===== src/rtl/radar_sweep_scheduler.sv =====
// radar_sweep_scheduler: steps a servo across NUM_SLOTS positions and takes one HC-SR04
// range sample per slot. Optional macro RADAR_AVG_EN: two shots per slot, published as their mean.
`timescale 1ns/1ps
module radar_sweep_scheduler #(
  parameter int NUM_SLOTS        = 7,
  parameter int SLOT_W           = 3,
  parameter int SETTLE_CYC       = 270000,
  parameter int TRIG_CYC         = 270,
  parameter int ECHO_TIMEOUT_CYC = 200000,
  parameter int PERIOD_CYC       = 1620000,
  parameter int CNT_W            = 18
) (
  input  logic              clk,
  input  logic              rst,
  input  logic              enable,
  input  logic              echo,
  output logic              trig,
  output logic [SLOT_W-1:0] slot,
  output logic              dir,
  output logic              busy,
  output logic              sample_valid,
  output logic [SLOT_W-1:0] sample_slot,
  output logic [CNT_W-1:0]  sample_count,
  output logic              sample_timeout
);

  localparam int TMAX0 = (SETTLE_CYC > TRIG_CYC) ? SETTLE_CYC : TRIG_CYC;
  localparam int TMAX  = (TMAX0 > ECHO_TIMEOUT_CYC) ? TMAX0 : ECHO_TIMEOUT_CYC;
  localparam int TW    = $clog2(TMAX + 1);
  localparam int PW    = $clog2(PERIOD_CYC + 1);

  localparam logic [TW-1:0]     SETTLE_LAST = TW'(SETTLE_CYC - 1);
  localparam logic [TW-1:0]     TRIG_LAST   = TW'(TRIG_CYC - 1);
  localparam logic [TW-1:0]     WAIT_LAST   = TW'(ECHO_TIMEOUT_CYC - 1);
  localparam logic [CNT_W-1:0]  TO_CNT      = CNT_W'(ECHO_TIMEOUT_CYC);
  localparam logic [CNT_W-1:0]  MEAS_LAST   = CNT_W'(ECHO_TIMEOUT_CYC - 1);
  localparam logic [PW-1:0]     PER_MAX     = PW'(PERIOD_CYC);
  localparam logic [SLOT_W-1:0] SLOT_LAST   = SLOT_W'(NUM_SLOTS - 1);

  localparam logic [2:0] S_IDLE   = 3'd0;
  localparam logic [2:0] S_SETTLE = 3'd1;
  localparam logic [2:0] S_TRIG   = 3'd2;
  localparam logic [2:0] S_WAIT   = 3'd3;
  localparam logic [2:0] S_MEAS   = 3'd4;
  localparam logic [2:0] S_ADV    = 3'd5;

  logic [2:0]       state;
  logic [TW-1:0]    tmr;
  logic [PW-1:0]    per_cnt;
  logic             fired;
  logic [CNT_W-1:0] ecnt;
  logic [2:0]       esync;
  logic             es, rise;
  logic             settle_done, per_ok, go_trig;
  logic             meas_done, meas_to;
  logic [CNT_W-1:0] meas_cnt;
  logic             pub, rearm, pub_to;
  logic [CNT_W-1:0] pub_cnt;

  // [1:0] is the synchronizer, [2] the previous synced value for edge detection
  always_ff @(posedge clk or posedge rst)
    if (rst) esync <= '0;
    else     esync <= {esync[1:0], echo};

  assign es   = esync[1];
  assign rise = esync[1] & ~esync[2];

  assign trig        = (state == S_TRIG);
  assign busy        = (state != S_IDLE);
  assign settle_done = (tmr >= SETTLE_LAST);
  assign per_ok      = !fired || (per_cnt >= PER_MAX);
  assign go_trig     = (state == S_SETTLE) && settle_done && per_ok;

  // Loads 1 on the trig-rise edge so the next rise lands exactly PERIOD_CYC later.
  always_ff @(posedge clk or posedge rst)
    if (rst)                    per_cnt <= '0;
    else if (go_trig)           per_cnt <= PW'(1);
    else if (per_cnt < PER_MAX) per_cnt <= per_cnt + 1'b1;

  always_comb begin
    meas_done = 1'b0;
    meas_to   = 1'b0;
    meas_cnt  = ecnt;
    case (state)
      S_WAIT: if (!rise && tmr == WAIT_LAST) begin
        meas_done = 1'b1;
        meas_to   = 1'b1;
        meas_cnt  = TO_CNT;
      end
      S_MEAS: if (!es) begin
        meas_done = 1'b1;
      end else if (ecnt >= MEAS_LAST) begin
        meas_done = 1'b1;
        meas_to   = 1'b1;
        meas_cnt  = TO_CNT;
      end
      default: ;
    endcase
  end

`ifdef RADAR_AVG_EN
  logic             shot, to0;
  logic [CNT_W-1:0] c0;
  logic [CNT_W:0]   sum;

  always_comb begin
    sum     = {1'b0, c0} + {1'b0, meas_cnt};
    pub     = meas_done && shot;
    rearm   = meas_done && !shot;
    pub_to  = to0 | meas_to;
    pub_cnt = pub_to ? TO_CNT : CNT_W'(sum >> 1);
  end

  always_ff @(posedge clk or posedge rst)
    if (rst) begin
      shot <= 1'b0;
      to0  <= 1'b0;
      c0   <= '0;
    end else if (meas_done) begin
      shot <= !shot;
      to0  <= meas_to;
      c0   <= meas_cnt;
    end
`else
  assign pub     = meas_done;
  assign rearm   = 1'b0;
  assign pub_to  = meas_to;
  assign pub_cnt = meas_cnt;
`endif

  always_ff @(posedge clk or posedge rst) begin
    if (rst) begin
      state          <= S_IDLE;
      tmr            <= '0;
      fired          <= 1'b0;
      ecnt           <= '0;
      slot           <= '0;
      dir            <= 1'b0;
      sample_valid   <= 1'b0;
      sample_slot    <= '0;
      sample_count   <= '0;
      sample_timeout <= 1'b0;
    end else begin
      sample_valid <= 1'b0;
      if (pub) begin
        sample_valid   <= 1'b1;
        sample_slot    <= slot;
        sample_count   <= pub_cnt;
        sample_timeout <= pub_to;
      end
      case (state)
        S_IDLE: if (enable) begin
          state <= S_SETTLE;
          tmr   <= '0;
        end
        S_SETTLE: if (go_trig) begin
          state <= S_TRIG;
          tmr   <= '0;
          fired <= 1'b1;
        end else if (!settle_done) begin
          tmr <= tmr + 1'b1;
        end
        S_TRIG: if (tmr == TRIG_LAST) begin
          state <= S_WAIT;
          tmr   <= '0;
        end else begin
          tmr <= tmr + 1'b1;
        end
        // The rise cycle itself is the first echo-high clock, hence the load of 1.
        S_WAIT: if (rise) begin
          state <= S_MEAS;
          ecnt  <= CNT_W'(1);
        end else if (meas_done) begin
          state <= rearm ? S_SETTLE : S_ADV;
          tmr   <= SETTLE_LAST;
        end else begin
          tmr <= tmr + 1'b1;
        end
        S_MEAS: if (meas_done) begin
          state <= rearm ? S_SETTLE : S_ADV;
          tmr   <= SETTLE_LAST;
        end else begin
          ecnt <= ecnt + 1'b1;
        end
        S_ADV: begin
          if (!dir) begin
            if (slot == SLOT_LAST) begin
              dir  <= 1'b1;
              slot <= slot - 1'b1;
            end else begin
              slot <= slot + 1'b1;
            end
          end else begin
            if (slot == '0) begin
              dir  <= 1'b0;
              slot <= slot + 1'b1;
            end else begin
              slot <= slot - 1'b1;
            end
          end
          state <= enable ? S_SETTLE : S_IDLE;
          tmr   <= '0;
        end
        default: state <= S_IDLE;
      endcase
    end
  end

endmodule


===== config.mk =====
export PLATFORM = asap7
export DESIGN_NAME = radar_sweep_scheduler
export DESIGN_NICKNAME = d
export VERILOG_FILES = /design/src/rtl/radar_sweep_scheduler.sv
export SDC_FILE = /design/constraint.sdc
export NUM_CORES = 1
export LEC_CHECK = 0
export ABC_AREA = 0
export BUFFER_PORTS_ARGS = -buffer_cell BUFx2_ASAP7_75t_R
export CAP_MARGIN = 10
export CORE_MARGIN = 0.5
export CORE_UTILIZATION = 40
export CORNER = TC
export DETAILED_ROUTE_END_ITERATION = 8
export GPL_ROUTABILITY_DRIVEN = 0
export PLACE_DENSITY = 0.57
export REMOVE_ABC_BUFFERS = 1
export SLEW_MARGIN = 20
export SYNTH_ARGS = -nofsm -noshare
export SYNTH_HDL_FRONTEND = slang
export SYNTH_SLANG_ARGS = --single-unit
export TNS_END_PERCENT = 1

===== constraint.sdc =====
# times in ps, capacitances in fF
create_clock -name clk -period 944 [get_ports clk]
set_clock_uncertainty 10 [all_clocks]
set_input_delay 188.8 -clock clk [delete_from_list [all_inputs] [get_ports clk]]
set_output_delay 188.8 -clock clk [all_outputs]
set_load 5 [all_outputs]

==> reports/results.ini, run 1 <==
[synthesis]
yosys.area.top_type_share=0.466
postSynthAreaPerCell_um2=0.144
netlist_area_um2=74.9
synth-seq-area-share=0.466
yosys_warnings=1
async_flop_share=1.00
yosysUniqueCellTypes=37
synth.most_common_cell=DFFASRHQNx1
yosys.area.top_type=DFFASRHQNx1
synth_ff_type=DFFASRHQNx1
ys_seq_elements=92
synth.area.top_cells=DFFASRHQNx1 (47%), AO21x1 (6.5%), OR3x1 (3.9%)
synthTopCellsByCount=DFFASRHQNx1 (92), INVx1 (64), AO21x1 (56), OR3x1 (33), AND3x1 (25)
synthesis.instances=519

[grt]
grt_pass1_vias=4803
grt_start_max_net_pins=55
grt_pass1_wl_um=2330
gr-total-overflow=0
grt_use_total=0.0838

[placement]
dp_slack_ps=468
place_area_um2=82.2
io_buffers=32
place_hpwl_um=990
dp.cells=717

[detailed_routing]
drt_wl_total_um=1410
drcViolationCount=0
viasPerCell=7.13
drt-pass1-iter-count=3
wire_per_inst_um=1.93
drt-initial-drc-count=139
ant_nets=0
via_count=5227

[critical_path]
path_buf_inv=0
critPathLaunchType=flip-flop
ff2ff_path_depth=7
timing.rr.end=tmr[14]$_DFFE_PP0P_
worstPathRequired_ps=984
end_kind=flip-flop
ff2ff_setup_slack_ps=483
crit_type=flip-flop to flip-flop
cp_data_arrival_time_ps=501
path_cells=OR5x1 > NOR2x1 > AND4x1 > NOR3x1 > AOI211x1 > AND5x1 > AO21x1
cp_slowest_cell=AOI211x1
cp_slowest_stage_delay_ps=114
crit-reg2reg-launch=ecnt[2]$_DFFE_PP0P_
crit_family=simple AND/OR/NAND/NOR gates
critPathMaxFanout=18

[cts]
clk_latency_ps=67
cts_setup_buffers=0
cts_resized=0
cts_sinks=92
clk_pin_slew_ps=28
cts_buffer_depth=2
cts_tree=done
cts_buffers=9
h-tree-depth=3
cts_root_buffer=BUFx4
postCtsHoldBufs=0

[pwr]
peakVddDrop_uv=1080
p_total_mw=0.356
switching_share=0.424
pwr-share-seq=0.363
clock_power_share=0.204
power.leakage_nw=57.7
p_int_mw=0.205
comb_power_share=0.433
p_per_area_mw_per_mm2=4240
power.switching_mw=0.151

[finish]
post-route-util=0.458
antenna_cells=0
final_area_um2=84.1
fin_nets=632
area_growth_pct=12.3
instances_no_fill=733
layout-drive-gt1-share=0.215
fillers=948

[job]
cap_violations=0

[sta]
hold_slack_ps=34.1
tightest_slew_ps=237
rsz0062_at_grt=false
setup_viol=0
maxSlewViolCount=0
period_share=0.489
max_slew_margin=0.258
hold_viol_final=0
min_period_ps=461
max_freq_mhz=2170
tns_ps=0
fin_ws_ps=483

[die]
fp.dieH_um=14.7
core_area_um2=184
rows=50
pin_count=33
design.die.area_um2=215
start_util=0.407
die_w_um=14.7

[run_status]
status=finished clean

[min_path]
min_from=esync[0]$_DFF_PP0_
hold_class=flip-flop to flip-flop
min_path_cells=1
holdPathEnd=esync[1]$_DFF_PP0_

## layout by cell type (no fill, tap or decap), types with 2 or more instances in the layout
master	n
AND2x2	18
AND3x1	25
AND4x1	10
AND5x1	3
AO211x2	2
AO21x1	56
AO221x1	3
AO32x1	3
AOI211x1	4
AOI21x1	13
AOI22x1	8
BUFx10	2
BUFx2	32
BUFx4	9
DFFASRHQNx1	92
INVx1	63
INVx2	2
INVx3	3
NAND2x1	16
NAND3x1	2
NOR2x1	13
OA211x2	17
OA21x2	16
OA33x2	3
OAI21x1	23
OAI22x1	11
OR2x2	16
OR3x1	33
OR4x1	17
OR5x1	8
TIEHIx1	92
XOR2x2	8
## final cells by class
class / count / area, um^2 / area share
clock inverters: 4 / 0.350 / 0.00416
repair buffers: 33 / 2.42 / 0.0288
well taps: 100 / 2.92 / 0.0347
inverters: 66 / 2.95 / 0.0350
tie cells: 92 / 4.02 / 0.0479
multi-input cells: 334 / 35.0 / 0.417
clock buffers: 12 / 1.50 / 0.0179
flip-flops and latches: 92 / 34.9 / 0.415
## power by group through the flow
| stage | logic (mW) | registers (mW) | clock network, mW |
|---|---|---|---|
| 5_1_grt | 0.162 | 0.131 | 0.0774 |
| 3_3_place_gp | 0.153 | 0.132 | 0 |
| 4_1_cts | 0.154 | 0.129 | 0.0742 |
| 3_5_place_dp | 0.154 | 0.132 | 0 |
| 2_1_floorplan | 0.131 | 0.129 | 0 |
| 6_report | 0.154 | 0.129 | 0.0727 |
## how the worst max path moves through the flow
stage / start / to / slack [ps] / cells past startpoint
after CTS: ecnt[2]$_DFFE_PP0P_ / tmr[16]$_DFFE_PP0P_ / 485 / 7
final: ecnt[2]$_DFFE_PP0P_ / tmr[14]$_DFFE_PP0P_ / 483 / 7
after detailed placement: enable / tmr[16]$_DFFE_PP0P_ / 468 / 6
after floorplan: rst / dir$_DFFE_PP0P_ / 502 / 1
after global placement: enable / tmr[14]$_DFFE_PP0P_ / 470 / 6
after global routing: ecnt[0]$_DFFE_PP0P_ / tmr[14]$_DFFE_PP0P_ / 470 / 7
## sequential cells by signal (all words and copies together) (netlist names)
name and count:
fired 1, slot 3, esync 3, sample_valid 1, tmr 19, sample_timeout 1, dir 1, ecnt 18
state 3, sample_slot 3, per_cnt 21, sample_count 18
## routing by layer
layer | up-vias | wire length (um) | global-route usage
M6 | 0 | 0 | 0
M5 | 0 | 20 | 0.0163
M2 | 3003 | 584 | 0.200
M4 | 24 | 86 | 0.0235
M3 | 232 | 723 | 0.169
M7 | - | 0 | 0
M1 | 1968 | - | -
## worst register-to-register path: stages, from the launching register on
cell,delay (ps)
DFFASRHQNx1,83
OR5x1,62
NOR2x1,20
AND4x1,44
NOR3x1,24
AOI211x1,115
AND5x1,69
AO21x1,18
## cells by family (layout without fill, tap and decap cells)
family / count (synthesis) / in the layout / synth area share
AND/OR/NAND/NOR: 163 / 163 / 0.204
AO/OA/AOI/OAI: 162 / 162 / 0.245
flip-flops: 92 / 92 / 0.466
buffers and inverters: 92 / 115 / 0.0654
XOR/XNOR: 9 / 9 / 0.0193
other: 1 / 92 / 0.000584
(Power assumes the default switching activity.)
==> inputs of run 2 (changes only) <==
--- a/config.mk
+++ b/config.mk
@@ -5,7 +5,7 @@
 export SDC_FILE = /design/constraint.sdc
 export NUM_CORES = 1
 export LEC_CHECK = 0
-export ABC_AREA = 0
+export ABC_AREA = 1
 export BUFFER_PORTS_ARGS = -buffer_cell BUFx2_ASAP7_75t_R
 export CAP_MARGIN = 10
 export CORE_MARGIN = 0.5
==> constraint.sdc (replaced) <==
# times in ps, capacitances in fF
create_clock -name clk -period 450 [get_ports clk]
set_clock_uncertainty 10 [all_clocks]
set_input_delay 90 -clock clk [delete_from_list [all_inputs] [get_ports clk]]
set_output_delay 90 -clock clk [all_outputs]
set_load 5 [all_outputs]
==> run 2 against run 1 <==
Non-clock buffer count grew 4; via count grew 14%; setup slack lost 430 ps; first-iteration DRC count shrank 48%; total power grew 140%; count of clock-buffer cells in the layout shrank 1; sequential cell count is the same; combinational power grew to 2.7 times the previous value; largest power group unchanged.
==> reports/results.ini, run 2 <==
[run_status]
status=finished clean

[min_path]
min_path_cells=1  ; unchanged
hold_class=input pin to flip-flop
min_from=echo
holdPathEnd=esync[0]$_DFF_PP0_

[detailed_routing]
via_count=5936  ; +14%
drt-initial-drc-count=72  ; -48%
wire_per_inst_um=1.82  ; -5.6%
drt_wl_total_um=1630  ; +15%
ant_nets=0  ; unchanged
viasPerCell=6.62  ; -7.2%
drcViolationCount=0  ; unchanged
drt-pass1-iter-count=3  ; unchanged

[critical_path]
timing.rr.end=per_cnt[12]$_DFFE_PP0P_
cpMostUsedCell=OAI21x1
critPathLaunchType=flip-flop
crit-reg2reg-launch=state[0]$_DFFE_PP0P_
critPathMaxFanout=18  ; unchanged
ff2ff_setup_slack_ps=51  ; -432 ps
path_buf_inv=2  ; +2
cp_slowest_stage_delay_ps=76  ; -38 ps
cp_slowest_cell=DFFASRHQNx1
cp_data_arrival_time_ps=438  ; -63 ps
end_kind=flip-flop
worstPathRequired_ps=489  ; -495 ps
crit_type=flip-flop to flip-flop
ff2ff_path_depth=9  ; +2
crit_family=simple AND/OR/NAND/NOR gates
path_cells=INVx1 > AND3x1 > AND2x2 > OAI21x1 > NAND2x2 > INVx2 > NOR2x1 > OAI21x1 > AOI21x1

[finish]
fillers=1183  ; +25%
final_cell_mix=DFFASRHQNx1 (92), TIEHIx1 (92), INVx1 (91), NAND2x1 (77), NOR2x1 (76)
fin_nets=786  ; +24%
antenna_cells=0  ; unchanged
top_regs=per_cnt x21, tmr x19
layout-drive-gt1-share=0.166  ; -0.0484
largest_register_ffs=21  ; unchanged
area_growth_pct=10.5
regMostFlops=per_cnt

[cts]
postCtsHoldBufs=0  ; unchanged
cts_root_buffer=BUFx4
cts_tree=done
cts_buffers=9  ; unchanged
h-tree-depth=3  ; unchanged
cts_sinks=92  ; unchanged
cts_buffer_depth=2  ; unchanged
clk_pin_slew_ps=30  ; +2 ps
cts_setup_buffers=0  ; unchanged
clk_latency_ps=67  ; about the same
cts_resized=0  ; unchanged

[die]
pin_count=33  ; unchanged
start_util=0.404  ; -0.00349
core_area_um2=221  ; +20%
design.die.area_um2=254  ; +18%
rows=55  ; +10%
die_w_um=15.9  ; +8.5%
fp.dieH_um=15.9  ; +8.5%

[sta]
rsz0062_at_grt=false
max_slew_margin=0.603  ; +0.345
setup_viol=0  ; unchanged
maxSlewViolCount=0  ; unchanged
period_share=0.887  ; +0.399
tns_ps=0  ; unchanged
tightest_slew_ps=127  ; -110 ps
max_freq_mhz=2500  ; +16%
hold_viol_final=0  ; unchanged
min_period_ps=399  ; -62.1 ps
hold_slack_ps=9.17  ; -24.9 ps

[pwr]
peakVddDrop_uv=2350  ; +120%
power.leakage_nw=70.6  ; +22%
p_per_area_mw_per_mm2=8520  ; +100%

[synthesis]
yosys_warnings=1  ; unchanged
postSynthAreaPerCell_um2=0.134  ; -7.3%
synthesis.instances=666  ; +28%
netlist_area_um2=89.1  ; +19%
ys_seq_elements=92  ; unchanged
synth_ff_type=DFFASRHQNx1
synth.area.top_cells=DFFASRHQNx1 (39%), OAI21x1 (8.0%), NAND2x1 (7.6%)
synth-seq-area-share=0.391  ; -0.0744
synthTopCellsByCount=DFFASRHQNx1 (92), INVx1 (92), NAND2x1 (77), NOR2x1 (76), OAI21x1 (61)
async_flop_share=1.00  ; unchanged
yosys.area.top_type_share=0.391  ; -0.0744
yosys.area.top_type=DFFASRHQNx1
yosysUniqueCellTypes=40  ; +8.1%

[placement]
place_hpwl_um=1200  ; +21%
io_buffers=32  ; unchanged

[grt]
grt_pass1_vias=5626  ; +17%
grt_use_total=0.0834  ; -0.000409
grt_pass1_wl_um=2730  ; +17%
grt_start_max_net_pins=58  ; +5.5%
gr-total-overflow=0  ; unchanged

[job]
cap_violations=0  ; unchanged

run 2: power by group:
group | internal (mW) | switching, mW | leakage, nW
sequential | 0.228 | 0.0494 | 13.9
clock | 0.0599 | 0.0913 | 2.26
combinational | 0.143 | 0.267 | 54.4
total | 0.430 | 0.408 | 70.6
run 2: area by class of cell:
class / count / area [um^2] / share of cell area
tap: 110 / 3.21 / 0.0326
timing repair buffer: 37 / 2.83 / 0.0287
clock buffer: 11 / 1.30 / 0.0132
sequential: 92 / 34.9 / 0.354
multi-input combinational: 448 / 47.0 / 0.478
tie: 92 / 4.02 / 0.0409
clock inverter: 5 / 0.510 / 0.00519
inverter: 102 / 4.64 / 0.0471
run 2: cell families (layout without fill, tap and decap cells):
kind of cell	Yosys count	count (layout)	synth area share
AOI/OAI and AO/OA	163	163	0.203
xor gates and xnor gates	15	15	0.0270
buffers and inverters	125	155	0.0800
DFF	92	92	0.391
other	1	92	0.000491
and+or+nand+nor	270	270	0.298
run 2: metal layers:
| metal | vias up | track usage | wire (um) |
|---|---|---|---|
| M7 | - | 0 | 0 |
| M6 | 0 | 0 | 0 |
| M5 | 0 | 0.0164 | 25 |
| M4 | 26 | 0.0164 | 93 |
| M3 | 219 | 0.174 | 839 |
| M2 | 3393 | 0.200 | 674 |
| M1 | 2298 | - | - |
run 2: stage by stage:
stage                     cells   util  area (um^2)  total power [mW]  setup WS, ps
after floorplan             734      -         90.5             0.625         -61.3
after detailed placement    881  0.438         96.6             0.695          50.9
final                       897  0.446         98.4             0.838          50.7
after CTS                   897  0.446         98.4             0.845          50.8
after global placement      881  0.438         96.6             0.692          56.5
after global routing        897  0.446         98.4             0.875          33.5
run 2: how the worst max path moves through the flow:
stage,from,endpoint,slack (ps),depth (start not counted)
finish,state[0]$_DFFE_PP0P_,per_cnt[12]$_DFFE_PP0P_,51,9
global route,state[0]$_DFFE_PP0P_,per_cnt[12]$_DFFE_PP0P_,34,9
CTS,state[0]$_DFFE_PP0P_,per_cnt[12]$_DFFE_PP0P_,51,9
detailed placement,state[0]$_DFFE_PP0P_,per_cnt[12]$_DFFE_PP0P_,51,9
global placement,state[0]$_DFFE_PP0P_,per_cnt[12]$_DFFE_PP0P_,56,9
floorplan,state[2]$_DFFE_PP0P_,ecnt[1]$_DFFE_PP0P_,-61,8
